[config.mk]
export PLATFORM = ihp-sg13g2
export DESIGN_NAME = apb_cmd_bridge_flat
export DESIGN_NICKNAME = d
export VERILOG_FILES = /design/src/rtl/apb_pkg.sv /design/src/rtl/apb_cmd_bridge_if.sv /design/src/rtl/apb_wait_timer.sv /design/src/rtl/apb_cmd_bridge.sv /design/src/flat_wrapper.sv
export SDC_FILE = /design/constraint.sdc
export NUM_CORES = 1
export LEC_CHECK = 0
export BUFFER_PORTS_ARGS = -buffer_cell sg13g2_buf_4
export CAP_MARGIN = 30
export CORE_UTILIZATION = 52
export DETAILED_ROUTE_END_ITERATION = 8
export GPL_ROUTABILITY_DRIVEN = 0
export PLACE_DENSITY = 0.87
export SYNTH_ARGS = -nofsm -noshare
export SYNTH_HDL_FRONTEND = slang
export SYNTH_HIERARCHICAL = 1
export SYNTH_SLANG_ARGS = --single-unit
[constraint.sdc]
create_clock -name PCLK -period 1.52 [get_ports PCLK]
set_input_delay 0.304 -clock PCLK [delete_from_list [all_inputs] [get_ports PCLK]]
set_output_delay 0.304 -clock PCLK [all_outputs]
set_load 0.01 [all_outputs]
[src/rtl/apb_pkg.sv]
// Shared definitions for the APB command bridge.
// Contents:
//   apb_state_e      bridge FSM state encoding (IDLE/SETUP/ACCESS/RESP)
//   APB_ADDR_W       default address width
//   APB_DATA_W       default data width
//   APB_TIMEOUT_CYC  default ACCESS-phase timeout in cycles (0 disables it)
package apb_pkg;

  typedef enum logic [1:0] {
    ST_IDLE   = 2'b00,
    ST_SETUP  = 2'b01,
    ST_ACCESS = 2'b10,
    ST_RESP   = 2'b11
  } apb_state_e;

  localparam int APB_ADDR_W      = 32;
  localparam int APB_DATA_W      = 32;
  localparam int APB_TIMEOUT_CYC = 16;

endpackage

[src/rtl/apb_cmd_bridge_if.sv]
// Bundle of the command, response and APB requester signals of apb_cmd_bridge.
// Modports:
//   master  bridge side: takes commands, drives APB, returns responses
//   slave   environment side: issues commands, models the APB fabric,
//           consumes responses
interface apb_cmd_bridge_if
  import apb_pkg::*;
#(
  parameter int ADDR_W = APB_ADDR_W,
  parameter int DATA_W = APB_DATA_W
);

  logic              cmd_valid;
  logic              cmd_ready;
  logic              cmd_write;
  logic [ADDR_W-1:0] cmd_addr;
  logic [DATA_W-1:0] cmd_wdata;

  logic              rsp_valid;
  logic              rsp_ready;
  logic [DATA_W-1:0] rsp_rdata;
  logic              rsp_err;
  logic              rsp_timeout;

  logic              PSEL;
  logic              PENABLE;
  logic              PWRITE;
  logic [ADDR_W-1:0] PADDR;
  logic [DATA_W-1:0] PWDATA;
  logic [DATA_W-1:0] PRDATA;
  logic              PREADY;
  logic              PSLVERR;

  modport master (
    input  cmd_valid, cmd_write, cmd_addr, cmd_wdata, rsp_ready,
           PRDATA, PREADY, PSLVERR,
    output cmd_ready, rsp_valid, rsp_rdata, rsp_err, rsp_timeout,
           PSEL, PENABLE, PWRITE, PADDR, PWDATA
  );

  modport slave (
    output cmd_valid, cmd_write, cmd_addr, cmd_wdata, rsp_ready,
           PRDATA, PREADY, PSLVERR,
    input  cmd_ready, rsp_valid, rsp_rdata, rsp_err, rsp_timeout,
           PSEL, PENABLE, PWRITE, PADDR, PWDATA
  );

endinterface

[src/rtl/apb_wait_timer.sv]
// Saturating wait-cycle counter for the ACCESS phase.
// Ports:
//   clk     clock, rising edge
//   rst     synchronous reset, active-high
//   clr     zero the counter (takes priority over en)
//   en      count one more wait cycle
//   expire  count has reached TIMEOUT_CYC-1; never set when TIMEOUT_CYC=0
module apb_wait_timer #(
  parameter int TIMEOUT_CYC = 16
) (
  input  logic clk,
  input  logic rst,
  input  logic clr,
  input  logic en,
  output logic expire
);

  // A zero timeout still needs a legal 1-bit counter.
  localparam int CNT_W = (TIMEOUT_CYC > 0) ? $clog2(TIMEOUT_CYC + 1) : 1;
  localparam logic [CNT_W-1:0] CNT_MAX  = {CNT_W{1'b1}};
  localparam logic [CNT_W-1:0] CNT_LAST = CNT_W'((TIMEOUT_CYC > 0) ? (TIMEOUT_CYC - 1) : 0);

  logic [CNT_W-1:0] count_r;

  // Wait counter: clear wins, otherwise count up and hold at all-ones.
  always_ff @(posedge clk) begin
    if (rst) begin
      count_r <= {CNT_W{1'b0}};
    end else if (clr) begin
      count_r <= {CNT_W{1'b0}};
    end else if (en && (count_r != CNT_MAX)) begin
      count_r <= count_r + CNT_W'(1);
    end else begin
      count_r <= count_r;
    end
  end

  assign expire = (TIMEOUT_CYC != 0) && (count_r == CNT_LAST);

endmodule

[src/rtl/apb_cmd_bridge.sv]
// Command-to-APB requester bridge: accepts one read/write command, runs an
// APB SETUP->ACCESS transfer and holds a single response until consumed.
// Ports:
//   PCLK    clock, rising edge
//   PRESET  synchronous reset, active-high; aborts any transfer in flight
//   bus     apb_cmd_bridge_if.master: cmd_* in, rsp_* out, APB requester side
// All bus outputs come straight from registers.
module apb_cmd_bridge
  import apb_pkg::*;
#(
  parameter int ADDR_W      = APB_ADDR_W,
  parameter int DATA_W      = APB_DATA_W,
  parameter int TIMEOUT_CYC = APB_TIMEOUT_CYC
) (
  input logic              PCLK,
  input logic              PRESET,
  apb_cmd_bridge_if.master bus
);

  apb_state_e        state_r, state_next;
  logic              cmd_ready_r, cmd_ready_next;
  logic              psel_r, psel_next;
  logic              penable_r, penable_next;
  logic              pwrite_r, pwrite_next;
  logic [ADDR_W-1:0] paddr_r, paddr_next;
  logic [DATA_W-1:0] pwdata_r, pwdata_next;
  logic              rsp_valid_r, rsp_valid_next;
  logic [DATA_W-1:0] rsp_rdata_r, rsp_rdata_next;
  logic              rsp_err_r, rsp_err_next;
  logic              rsp_timeout_r, rsp_timeout_next;
  logic              tmr_clr_s, tmr_en_s, tmr_expire_s;

  apb_wait_timer #(.TIMEOUT_CYC(TIMEOUT_CYC)) u_wait_timer (
    .clk    (PCLK),
    .rst    (PRESET),
    .clr    (tmr_clr_s),
    .en     (tmr_en_s),
    .expire (tmr_expire_s)
  );

  // Next-state and next-output logic; every register holds unless changed.
  always_comb begin
    state_next       = state_r;
    cmd_ready_next   = cmd_ready_r;
    psel_next        = psel_r;
    penable_next     = penable_r;
    pwrite_next      = pwrite_r;
    paddr_next       = paddr_r;
    pwdata_next      = pwdata_r;
    rsp_valid_next   = rsp_valid_r;
    rsp_rdata_next   = rsp_rdata_r;
    rsp_err_next     = rsp_err_r;
    rsp_timeout_next = rsp_timeout_r;
    tmr_clr_s        = 1'b0;
    tmr_en_s         = 1'b0;
    case (state_r)
      ST_IDLE: begin
        if (bus.cmd_valid) begin
          state_next     = ST_SETUP;
          cmd_ready_next = 1'b0;
          psel_next      = 1'b1;
          penable_next   = 1'b0;
          pwrite_next    = bus.cmd_write;
          paddr_next     = bus.cmd_addr;
          pwdata_next    = bus.cmd_wdata;
        end else begin
          state_next = ST_IDLE;
        end
      end
      ST_SETUP: begin
        // Counter is zero in the first ACCESS cycle.
        state_next   = ST_ACCESS;
        penable_next = 1'b1;
        tmr_clr_s    = 1'b1;
      end
      ST_ACCESS: begin
        // A ready slave wins over a timeout expiring in the same cycle.
        if (bus.PREADY) begin
          state_next       = ST_RESP;
          psel_next        = 1'b0;
          penable_next     = 1'b0;
          rsp_valid_next   = 1'b1;
          rsp_rdata_next   = pwrite_r ? {DATA_W{1'b0}} : bus.PRDATA;
          rsp_err_next     = bus.PSLVERR;
          rsp_timeout_next = 1'b0;
        end else if (tmr_expire_s) begin
          state_next       = ST_RESP;
          psel_next        = 1'b0;
          penable_next     = 1'b0;
          rsp_valid_next   = 1'b1;
          rsp_rdata_next   = {DATA_W{1'b0}};
          rsp_err_next     = 1'b1;
          rsp_timeout_next = 1'b1;
        end else begin
          tmr_en_s = 1'b1;
        end
      end
      ST_RESP: begin
        // No bypass: a new command is taken only once back in IDLE.
        if (bus.rsp_ready) begin
          state_next     = ST_IDLE;
          rsp_valid_next = 1'b0;
          cmd_ready_next = 1'b1;
        end else begin
          state_next = ST_RESP;
        end
      end
      default: begin
        state_next     = ST_IDLE;
        cmd_ready_next = 1'b1;
        psel_next      = 1'b0;
        penable_next   = 1'b0;
        rsp_valid_next = 1'b0;
      end
    endcase
  end

  // State and output registers with synchronous reset.
  always_ff @(posedge PCLK) begin
    if (PRESET) begin
      state_r       <= ST_IDLE;
      cmd_ready_r   <= 1'b1;
      psel_r        <= 1'b0;
      penable_r     <= 1'b0;
      pwrite_r      <= 1'b0;
      paddr_r       <= {ADDR_W{1'b0}};
      pwdata_r      <= {DATA_W{1'b0}};
      rsp_valid_r   <= 1'b0;
      rsp_rdata_r   <= {DATA_W{1'b0}};
      rsp_err_r     <= 1'b0;
      rsp_timeout_r <= 1'b0;
    end else begin
      state_r       <= state_next;
      cmd_ready_r   <= cmd_ready_next;
      psel_r        <= psel_next;
      penable_r     <= penable_next;
      pwrite_r      <= pwrite_next;
      paddr_r       <= paddr_next;
      pwdata_r      <= pwdata_next;
      rsp_valid_r   <= rsp_valid_next;
      rsp_rdata_r   <= rsp_rdata_next;
      rsp_err_r     <= rsp_err_next;
      rsp_timeout_r <= rsp_timeout_next;
    end
  end

  assign bus.cmd_ready   = cmd_ready_r;
  assign bus.PSEL        = psel_r;
  assign bus.PENABLE     = penable_r;
  assign bus.PWRITE      = pwrite_r;
  assign bus.PADDR       = paddr_r;
  assign bus.PWDATA      = pwdata_r;
  assign bus.rsp_valid   = rsp_valid_r;
  assign bus.rsp_rdata   = rsp_rdata_r;
  assign bus.rsp_err     = rsp_err_r;
  assign bus.rsp_timeout = rsp_timeout_r;

endmodule
[src/flat_wrapper.sv]
// flat-port wrapper written by rule: the top's interface ports become plain ports
module apb_cmd_bridge_flat import apb_pkg::*;
#(
  parameter int ADDR_W      = APB_ADDR_W,
  parameter int DATA_W      = APB_DATA_W,
  parameter int TIMEOUT_CYC = APB_TIMEOUT_CYC
)
  (PCLK, PRESET, bus_cmd_valid, bus_cmd_write, bus_cmd_addr, bus_cmd_wdata, bus_rsp_ready, bus_PRDATA, bus_PREADY, bus_PSLVERR, bus_cmd_ready, bus_rsp_valid, bus_rsp_rdata, bus_rsp_err, bus_rsp_timeout, bus_PSEL, bus_PENABLE, bus_PWRITE, bus_PADDR, bus_PWDATA);
  apb_cmd_bridge_if #(.ADDR_W(ADDR_W), .DATA_W(DATA_W)) bus_i ();
  input logic PCLK;
  input logic PRESET;
  input wire logic [$bits(bus_i.cmd_valid)-1:0] bus_cmd_valid;
  input wire logic [$bits(bus_i.cmd_write)-1:0] bus_cmd_write;
  input wire logic [$bits(bus_i.cmd_addr)-1:0] bus_cmd_addr;
  input wire logic [$bits(bus_i.cmd_wdata)-1:0] bus_cmd_wdata;
  input wire logic [$bits(bus_i.rsp_ready)-1:0] bus_rsp_ready;
  input wire logic [$bits(bus_i.PRDATA)-1:0] bus_PRDATA;
  input wire logic [$bits(bus_i.PREADY)-1:0] bus_PREADY;
  input wire logic [$bits(bus_i.PSLVERR)-1:0] bus_PSLVERR;
  output wire logic [$bits(bus_i.cmd_ready)-1:0] bus_cmd_ready;
  output wire logic [$bits(bus_i.rsp_valid)-1:0] bus_rsp_valid;
  output wire logic [$bits(bus_i.rsp_rdata)-1:0] bus_rsp_rdata;
  output wire logic [$bits(bus_i.rsp_err)-1:0] bus_rsp_err;
  output wire logic [$bits(bus_i.rsp_timeout)-1:0] bus_rsp_timeout;
  output wire logic [$bits(bus_i.PSEL)-1:0] bus_PSEL;
  output wire logic [$bits(bus_i.PENABLE)-1:0] bus_PENABLE;
  output wire logic [$bits(bus_i.PWRITE)-1:0] bus_PWRITE;
  output wire logic [$bits(bus_i.PADDR)-1:0] bus_PADDR;
  output wire logic [$bits(bus_i.PWDATA)-1:0] bus_PWDATA;
  assign bus_i.cmd_valid = bus_cmd_valid;
  assign bus_i.cmd_write = bus_cmd_write;
  assign bus_i.cmd_addr = bus_cmd_addr;
  assign bus_i.cmd_wdata = bus_cmd_wdata;
  assign bus_i.rsp_ready = bus_rsp_ready;
  assign bus_i.PRDATA = bus_PRDATA;
  assign bus_i.PREADY = bus_PREADY;
  assign bus_i.PSLVERR = bus_PSLVERR;
  assign bus_cmd_ready = bus_i.cmd_ready;
  assign bus_rsp_valid = bus_i.rsp_valid;
  assign bus_rsp_rdata = bus_i.rsp_rdata;
  assign bus_rsp_err = bus_i.rsp_err;
  assign bus_rsp_timeout = bus_i.rsp_timeout;
  assign bus_PSEL = bus_i.PSEL;
  assign bus_PENABLE = bus_i.PENABLE;
  assign bus_PWRITE = bus_i.PWRITE;
  assign bus_PADDR = bus_i.PADDR;
  assign bus_PWDATA = bus_i.PWDATA;
  apb_cmd_bridge #(.ADDR_W(ADDR_W), .DATA_W(DATA_W), .TIMEOUT_CYC(TIMEOUT_CYC)) u_core (.PCLK(PCLK), .PRESET(PRESET), .bus(bus_i));
endmodule
---- Word-level counts from Yosys, hierarchy flattened ----
Index checks and enable logic that the tools add are counted.
operators by class
  equal/unequal tests ..................... 8
  add/sub/neg operators ................... 1
  muxes and demuxes ....................... 26
  reductions and logical operators ........ 14
operator list
  kind                   number
  $mux W32               3
  $mux W1                15
  $reduce_and A3 Y1      4
  $pmux W2 S4            1
  $reduce_bool A2 Y1     4
  $mux W2                3
  $pmux W1 S2            3
  $add A5 B1 Y5 const B  1
  $eq A5 B4 Y1 const B   1
  $ne A5 B5 Y1 const B   1
  $eq A2 B2 Y1 const B   2
  $ne A2 B2 Y1 const B   2
  $reduce_and A2 Y1      2
  $ne A3 B2 Y1 const B   1
  $pmux W1 S3            1
  $reduce_bool A3 Y1     1
  $eq A2 B1 Y1 const B   1
  $logic_not A2 Y1       1
  $reduce_or A2 Y1       1
  $logic_and A1 B1 Y1    1
storage, ports and cells
  logic and storage cells ................. 61
  register bits ........................... 110
  output and inout port bits .............. 103
  input bits .............................. 103

---- Depth between registers and ports, before layout ----
Gate-level depths: netlist of the first run.
  depth in word-level cells ............... 5
  gate-level depth with buffers ........... 7
  mapped depth without buffers ............ 7

---- By module ----
Netlist of the first run, hierarchy kept.
by module, submodules not included
  module          area an instance (um^2)  cells an instance  seq. area each (um^2)  times used
  apb_cmd_bridge  9904.8                   502                5143.8                 1
  apb_wait_timer  460.9                    27                 244.9                  1

---- Worst setup path before layout of the first run ----
OpenSTA, ideal clock, no wires.
  kind .................................... register to register
  start point ............................. register u_core.u_wait_timer.count_r[0]
  end point ............................... register u_core.rsp_err_r, in the netlist u_core/bus.rsp_err
  data required time ...................... 1.382 ns
  setup slack ............................. 0.396 ns
  cell stages (with the launch flop) ...... 8
  arrival ................................. 0.986 ns
  clock period less this slack ............ 1.124 ns
  buffers on the path ..................... 2
  library setup time ...................... 0.138 ns
  cell sequence ........................... dfrbpq_1 -> and4_1 -> nor2b_1 -> nor2_1 -> nand2b_2 -> buf_8 -> buf_16 -> a221oi_1
between the ends
  cells in the longest elaborated chain, start to end .. 3
ends and longest elaborated chain
  item                                 RTL line               text
  from (decl)                          apb_wait_timer.sv:23   logic [CNT_W-1:0] count_r;
  from (signal assigned)               apb_wait_timer.sv:28   count_r <= {CNT_W{1'b0}};
  from (signal assigned)               apb_wait_timer.sv:30   count_r <= {CNT_W{1'b0}};
  from (signal assigned)               apb_wait_timer.sv:32   count_r <= count_r + CNT_W'(1);
  $eq A5 B4 Y1                         apb_wait_timer.sv:38   assign expire = (TIMEOUT_CYC != 0) && (count_r == CNT_LAST);
  via u_core.tmr_expire_s              apb_cmd_bridge.sv:31   logic tmr_clr_s, tmr_en_s, tmr_expire_s;
  $reduce_bool A2 Y1 (no source line)  -
  $reduce_and A2 Y1 (no source line)   -
  to (signal assigned)                 apb_cmd_bridge.sv:142  rsp_err_r <= rsp_err_next;
  to (decl)                            apb_cmd_bridge.sv:29   logic rsp_err_r, rsp_err_next;
The timed path passes the listed nets, and every way through them passes these cells.
A chain may end at the register's enable or synchronous reset.

---- Worst setup path after layout of the first run ----
  start point ............................. register u_core.u_wait_timer.count_r[0]
  end point ............................... register u_core.rsp_rdata_r[15], in the netlist u_core/bus.rsp_rdata[15]
between the ends
  cells in the longest elaborated chain, start to end .. 3
ends and longest elaborated chain
  item                                 RTL line               text
  $eq A5 B4 Y1                         apb_wait_timer.sv:38
  via u_core.tmr_expire_s              apb_cmd_bridge.sv:31
  $reduce_bool A2 Y1 (no source line)  -
  $reduce_and A2 Y1 (no source line)   -
  to (signal assigned)                 apb_cmd_bridge.sv:129  rsp_rdata_r <= {DATA_W{1'b0}};
  to (signal assigned)                 apb_cmd_bridge.sv:141  rsp_rdata_r <= rsp_rdata_next;
  to (decl)                            apb_cmd_bridge.sv:28   logic [DATA_W-1:0] rsp_rdata_r, rsp_rdata_next;
The timed path passes the listed nets, and every way through them passes these cells.

==> results of run 1 <==
[kinds of logic after synthesis]
kind of cell,after synthesis,synth area share [%]
simple gates,229,20.5
flops,110,52.0
mux,97,17.2
buf+inv,75,8.75
compound gates,16,1.45
other cells,2,0.140
[state kept, by name (all words and copies together), names as in the netlist]
name	cells
u_core/bus.rsp_rdata	32
u_core/bus.rsp_valid	1
u_core/bus.PSEL	1
u_core/bus.PWDATA	32
u_core/bus.rsp_err	1
u_core/bus.cmd_ready	1
u_core/bus.PENABLE	1
u_core/bus.PADDR	32
u_core/state_r	2
u_core/bus.rsp_timeout	1
u_core/u_wait_timer/count_r	5
u_core/bus.PWRITE	1
[power breakdown]
| group | switching (uW) | internal, uW |
|---|---|---|
| clock network | 788 | 1580 |
| logic | 337 | 560 |
| registers | 65.9 | 4130 |
[worst max-delay path, delay by kind of cell (launching register included)]
family	cells	cell delay (ns)
AND/OR/NAND/NOR	4	0.62
buffers and inverters	2	0.30
flip-flops	1	0.21
multiplexers	1	0.14
[path summary, 6_finish.rpt]
kind | endpoint | from | slack, ns | depth (start not counted)
max | u_core/bus.rsp_rdata[15] | u_core/u_wait_timer/count_r[0] | 0.12 | 7
max reg2reg | u_core/bus.rsp_rdata[15] | u_core/u_wait_timer/count_r[0] | 0.12 | 7
min | u_core/bus.rsp_err | bus_PSLVERR | 0.22 | 3
min reg2reg | u_core/bus.rsp_timeout | u_core/bus.rsp_timeout | 0.29 | 2
[cell type report]
type	count	area (um2)	area share, %
Tie cell	110	798	5.45
Timing Repair Buffer	267	3460	23.6
Clock buffer	17	749	5.11
Sequential cell	110	5390	36.8
Clock inverter	2	10.9	0.0743
Inverter	35	191	1.30
Multi-Input combinational cell	342	4060	27.7
[per-stage QoR]
stage	cell area (um2)	worst slack (ns)	power [uW]	utilization, %	hold WS, ns
after global routing	14700	0.00119	7680	76.6	0.211
final	14700	0.123	7460	76.6	0.225
after floorplan	11100	0.396	4780	-	0.286
after CTS	14700	0.145	7520	76.6	0.216
after detailed placement	13900	0.156	5130	72.6	0.286
after global placement	13900	0.203	5100	72.6	0.286
[metal layers]
layer,wire [um],GRT usage [%],share of wire [%]
Metal2,11800,24.2,55
Metal3,9230,14.6,43
Metal4,288,0.117,1.3
Metal5,0,0,0
[cells in the mapped netlist (all sizes together)]
cell    number  area, um2
nand4        1       10.9
nor4         3       43.5
and2         3       27.2
nor2b      168       1530
nor3        34        308
a21oi       11       99.8
buf         40        717
or3          1       12.7
mux2        97       1780
dfrbpq     110       5390
tiehi        2       14.5
nand2        3       21.8
or2          2       20.0
a221oi       1       14.5
and4         2       30.8
o21ai        4       36.3
nand2b       4       47.2
nand3        3       27.2
and3         1       12.7
nor2         4       32.7
inv         35        191
[placed cells by master, fill, tap and decap left out, types with 2 or more instances in the layout]
cell type / synthesis / final
nor2_1: 3 / 3
buf_1: 24 / 54
nor3_1: 34 / 34
tiehi: 2 / 110
mux2_2: 12 / 12
inv_1: 35 / 37
nor4_1: 2 / 2
and2_1: 3 / 3
nand2b_1: 2 / 2
nand3_1: 3 / 3
dfrbpq_1: 110 / 110
nand2_1: 3 / 3
nor2b_1: 167 / 167
buf_8: 2 / 2
buf_16: 10 / 16
a21oi_1: 11 / 11
buf_2: 3 / 6
mux2_1: 85 / 85
nand2b_2: 2 / 2
buf_4: 1 / 206
o21ai_1: 4 / 4
==> flow_summary.json, run 1 <==
{
  "ys_seq_elements": 110,
  "maxCapViolations": 0,
  "yosys_warnings": 5,
  "cpPeakStageDelay_ns": 0.21,
  "slowest_stage": "dfrbpq_1",
  "std_cell_rows": 36,
  "drtIter0Drc": 205,
  "hpwl_um": 18200,
  "finalNetCount": 986,
  "final_hold_viol_count": 0,
  "vdd_drop_max_mv": 11.1,
  "via_count": 4309,
  "grt_use_total_pct": 9.46,
  "taps": 0,
  "path_class": "reg -> reg",
  "htree_levels": 4,
  "grt-ovfl-total": 0,
  "io_buffers": 205,
  "required_ns": 1.70,
  "wl_per_cell_um": 24.2,
  "crit_fanout": 8,
  "initial_utilization_pct": 54.2,
  "fanout_violations": 1,
  "final.period_utilization_pct": 91.9,
  "failed_checks": "max-fanout violations",
  "firstDrtPassIters": 4,
  "leakage_uw": 0.413,
  "status": "finished, violations left",
  "cts.sinks": 110,
  "clk_pin_slew_ns": 0.03,
  "antenna_cells": 0,
  "crit_arrival_ns": 1.57,
  "die_w_um": 176,
  "grt_pass1_wl_um": 33100,
  "rsz0062_at_grt": "false",
  "drive_gt1_share_pct": 28.2,
  "cts_tree": "built",
  "pin_count": 206,
  "viasPerCell": 4.88,
  "cts_setup_buffers": 0,
  "synth_cell_types": 32,
  "endpoint_kind": "flop",
  "routed_wl_um": 21300,
  "power.density_nw_per_um2": 509,
  "clk_latency_ns": 0.29,
  "fmax_ghz": 0.716,
  "worstMarginPinSlew_ns": 0.285,
  "fin_setup_tns_ns": 0,
  "fillCellCount": 768,
  "synth_area_um2": 10400,
  "die-height_um": 176,
  "ant_nets": 0,
  "syn_to_final_growth_pct": 41.4,
  "slew_viol_final": 0,
  "dp.cells": 864,
  "synth_cells": 529,
  "startpoint_type": "flop",
  "ctsResizeCount": 0,
  "clk_root_buffer_cell": "buf_8",
  "post-route-min-period_ns": 1.40,
  "instances_no_fill": 883,
  "seq_area_frac_synth_pct": 52.0,
  "synth_area_per_cell_um2": 19.6,
  "slew-limit-headroom_pct": 88.6,
  "min_path_type": "in -> reg",
  "grt_max_degree": 17,
  "antenna_found_initial": 0,
  "cts_buffer_depth": 2,
  "finalSetupViolations": 0,
  "grt_pass1_vias": 4771,
  "core_um2": 19100,
  "die_area_um2": 31000,
  "drc": 0,
  "cp_cell_sequence": "and4_1 -> nor2b_1 -> nor2_1 -> nand2b_2 -> buf_2 -> buf_4 -> mux2_1",
  "numCtsBuffers": 17,
  "skew_ns": 0.00556,
  "hold_buffers": 0
}
Power figures use the tool's default switching activity.
==> run 2, diff against run 1 <==
--- a/config.mk
+++ b/config.mk
@@ -6,8 +6,9 @@
 export NUM_CORES = 1
 export LEC_CHECK = 0
 export BUFFER_PORTS_ARGS = -buffer_cell sg13g2_buf_4
-export CAP_MARGIN = 30
+export CAP_MARGIN = 20
 export CORE_UTILIZATION = 52
+export CTS_BUF_LIST = sg13g2_buf_16
 export DETAILED_ROUTE_END_ITERATION = 8
 export GPL_ROUTABILITY_DRIVEN = 0
 export PLACE_DENSITY = 0.87
==> run 2 against run 1 <==
The run still ends with max-fanout violations unresolved. Clock power is essentially flat. Final cell count is the same. Global-route usage is essentially flat. Sequential share of layout area shrank 0.068 points. Register-to-register slack gained 0.03 ns. Sequential cell count is the same. Sequential power is essentially flat. Cell area grew 0.19%. Critical endpoint is now u_core/bus.rsp_rdata[27]. Largest power group unchanged.
==> flow_summary.json, run 2 (synthesis results as in run 1) <==
{
  "status": "finished, violations left",
  "failed_checks": "max-fanout violations",
  "taps": 0,
  "finalSetupViolations": 0,
  "r2r-start": "u_core/u_wait_timer/count_r[0]",
  "startpoint_type": "flop",
  "finalNetCount": 986,
  "maxCapViolations": 0,
  "post-route-min-period_ns": 1.37,
  "preCtsSetupSlack_ns": 0.156,
  "vdd_drop_max_mv": 5.50,
  "die-height_um": 176,
  "leakage_uw": 0.413,
  "wl_metal2_um": 11700,
  "min_path_type": "reg -> reg",
  "fillCellCount": 765,
  "required_ns": 1.61,
  "slew-limit-headroom_pct": 89.6,
  "cts.sinks": 110,
  "reg2reg_depth": 6,
  "antenna_found_initial": 0,
  "clk_root_buffer_cell": "buf_16",
  "routed_wl_um": 21300,
  "core_um2": 19100,
  "skew_ns": 0.00819,
  "wl_metal4_um": 332,
  "dr_wl_metal3_um": 9250,
  "hold_buffers": 0,
  "final_cell_mix": "buf_4 (207), nor2b_1 (167), dfrbpq_1 (110), tiehi (110), mux2_1 (85)",
  "wl_per_cell_um": 24.1,
  "grt_max_degree": 17,
  "clk_latency_ns": 0.21,
  "final.period_utilization_pct": 90.0,
  "die_area_um2": 31000,
  "grt-ovfl-total": 0,
  "syn_to_final_growth_pct": 41.6,
  "grt_use_total_pct": 9.43,
  "hpwl_um": 18200,
  "holdPathStages": 2,
  "final_hold_viol_count": 0,
  "initial_utilization_pct": 54.2,
  "io_buffers": 205,
  "drive_gt1_share_pct": 28.2,
  "pin_count": 206,
  "hp-start": "u_core/bus.rsp_timeout",
  "worstReg2RegEnd": "u_core/bus.rsp_rdata[27]",
  "drc": 0,
  "layout_commonest_cell": "buf_4",
  "viasPerCell": 4.93,
  "regToRegSetupSlack_ns": 0.15,
  "htree_levels": 4,
  "slew_viol_final": 0,
  "via_count": 4351,
  "firstDrtPassIters": 4,
  "instances_no_fill": 883,
  "path_class": "reg -> reg",
  "clk_pin_slew_ns": 0.03,
  "numCtsBuffers": 17,
  "power.density_nw_per_um2": 511,
  "crit_fanout": 8,
  "grt_pass1_vias": 4778,
  "antenna_cells": 0,
  "die_w_um": 176,
  "setup_slack_ns": 0.152,
  "endpoint_kind": "flop",
  "ant_nets": 0,
  "worstMarginPinSlew_ns": 0.262,
  "whs_endpoint": "u_core/bus.rsp_timeout",
  "rsz0062_at_grt": "false",
  "cts_tree": "built",
  "fanout_violations": 1,
  "grt_pass1_wl_um": 33100,
  "fin_setup_tns_ns": 0,
  "cts_setup_buffers": 0,
  "fmax_ghz": 0.731,
  "dp.cells": 864,
  "std_cell_rows": 36,
  "drtIter0Drc": 179,
  "cts_buffer_depth": 2,
  "crit_arrival_ns": 1.46
}
==> run 2: cell types whose count changed in the layout (fill, tap and decap cells not counted) <==
cell | previous run | this run
buf_8 | 2 | 1
buf_2 | 6 | 5
buf_4 | 206 | 207
buf_16 | 16 | 17
==> run 2: critical path, stage by stage, from the launching register on <==
cell      delay (ns)
dfrbpq_1        0.21
and4_1          0.21
nor2b_1         0.16
nor2_1          0.09
nand2b_2        0.17
buf_1           0.22
mux2_2          0.19
==> run 2: worst max-delay path by stage <==
stage,from,end,slack (ns)
floorplan,u_core/u_wait_timer/count_r[0],u_core/bus.rsp_err,0.40
global placement,u_core/u_wait_timer/count_r[3],u_core/bus.rsp_rdata[12],0.20
detailed placement,u_core/u_wait_timer/count_r[3],u_core/bus.rsp_rdata[11],0.16
global route,u_core/u_wait_timer/count_r[3],u_core/bus.rsp_rdata[27],0.02
finish,u_core/u_wait_timer/count_r[0],u_core/bus.rsp_rdata[27],0.15
CTS,u_core/u_wait_timer/count_r[3],u_core/bus.rsp_rdata[15],0.12
==> run 2: layout make-up <==
type,count,area (um2),share of cell area [%]
inverters,35,191,1.30
multi-input cells,342,4060,27.6
tie cells,110,798,5.44
repair buffers,267,3470,23.6
clock inverters,2,10.9,0.0742
flip-flops and latches,110,5390,36.7
clock buffers,17,771,5.25
==> run 2: where the power goes <==
| part | total (uW) | internal (uW) | switching [uW] |
|---|---|---|---|
| registers | 4200 | 4130 | 65.8 |
| clock network | 2400 | 1620 | 786 |
| logic | 898 | 561 | 337 |
| total | 7500 | 6310 | 1190 |
==> run 2: timing repair <==
item	CTS	global route
hold endpoints to repair	0	0
setup endpoints to repair	0	5
resized for setup	0	1
==> run 2: per-layer routing <==
layer | global-route usage, % | share of wire, %
Metal3 | 14.5 | 43
Metal5 | 0 | 0
Metal4 | 0.117 | 1.6
Metal2 | 24.1 | 55
==> run 2: metrics by stage <==
stage	util [%]	total power, uW	hold WS (ns)	area (um2)
global placement	72.6	5100	0.286	13900
detailed placement	72.6	5130	0.286	13900
floorplan	-	4780	0.286	11100
global route	76.7	7720	0.288	14700
finish	76.7	7500	0.290	14700
CTS	76.7	7560	0.288	14700
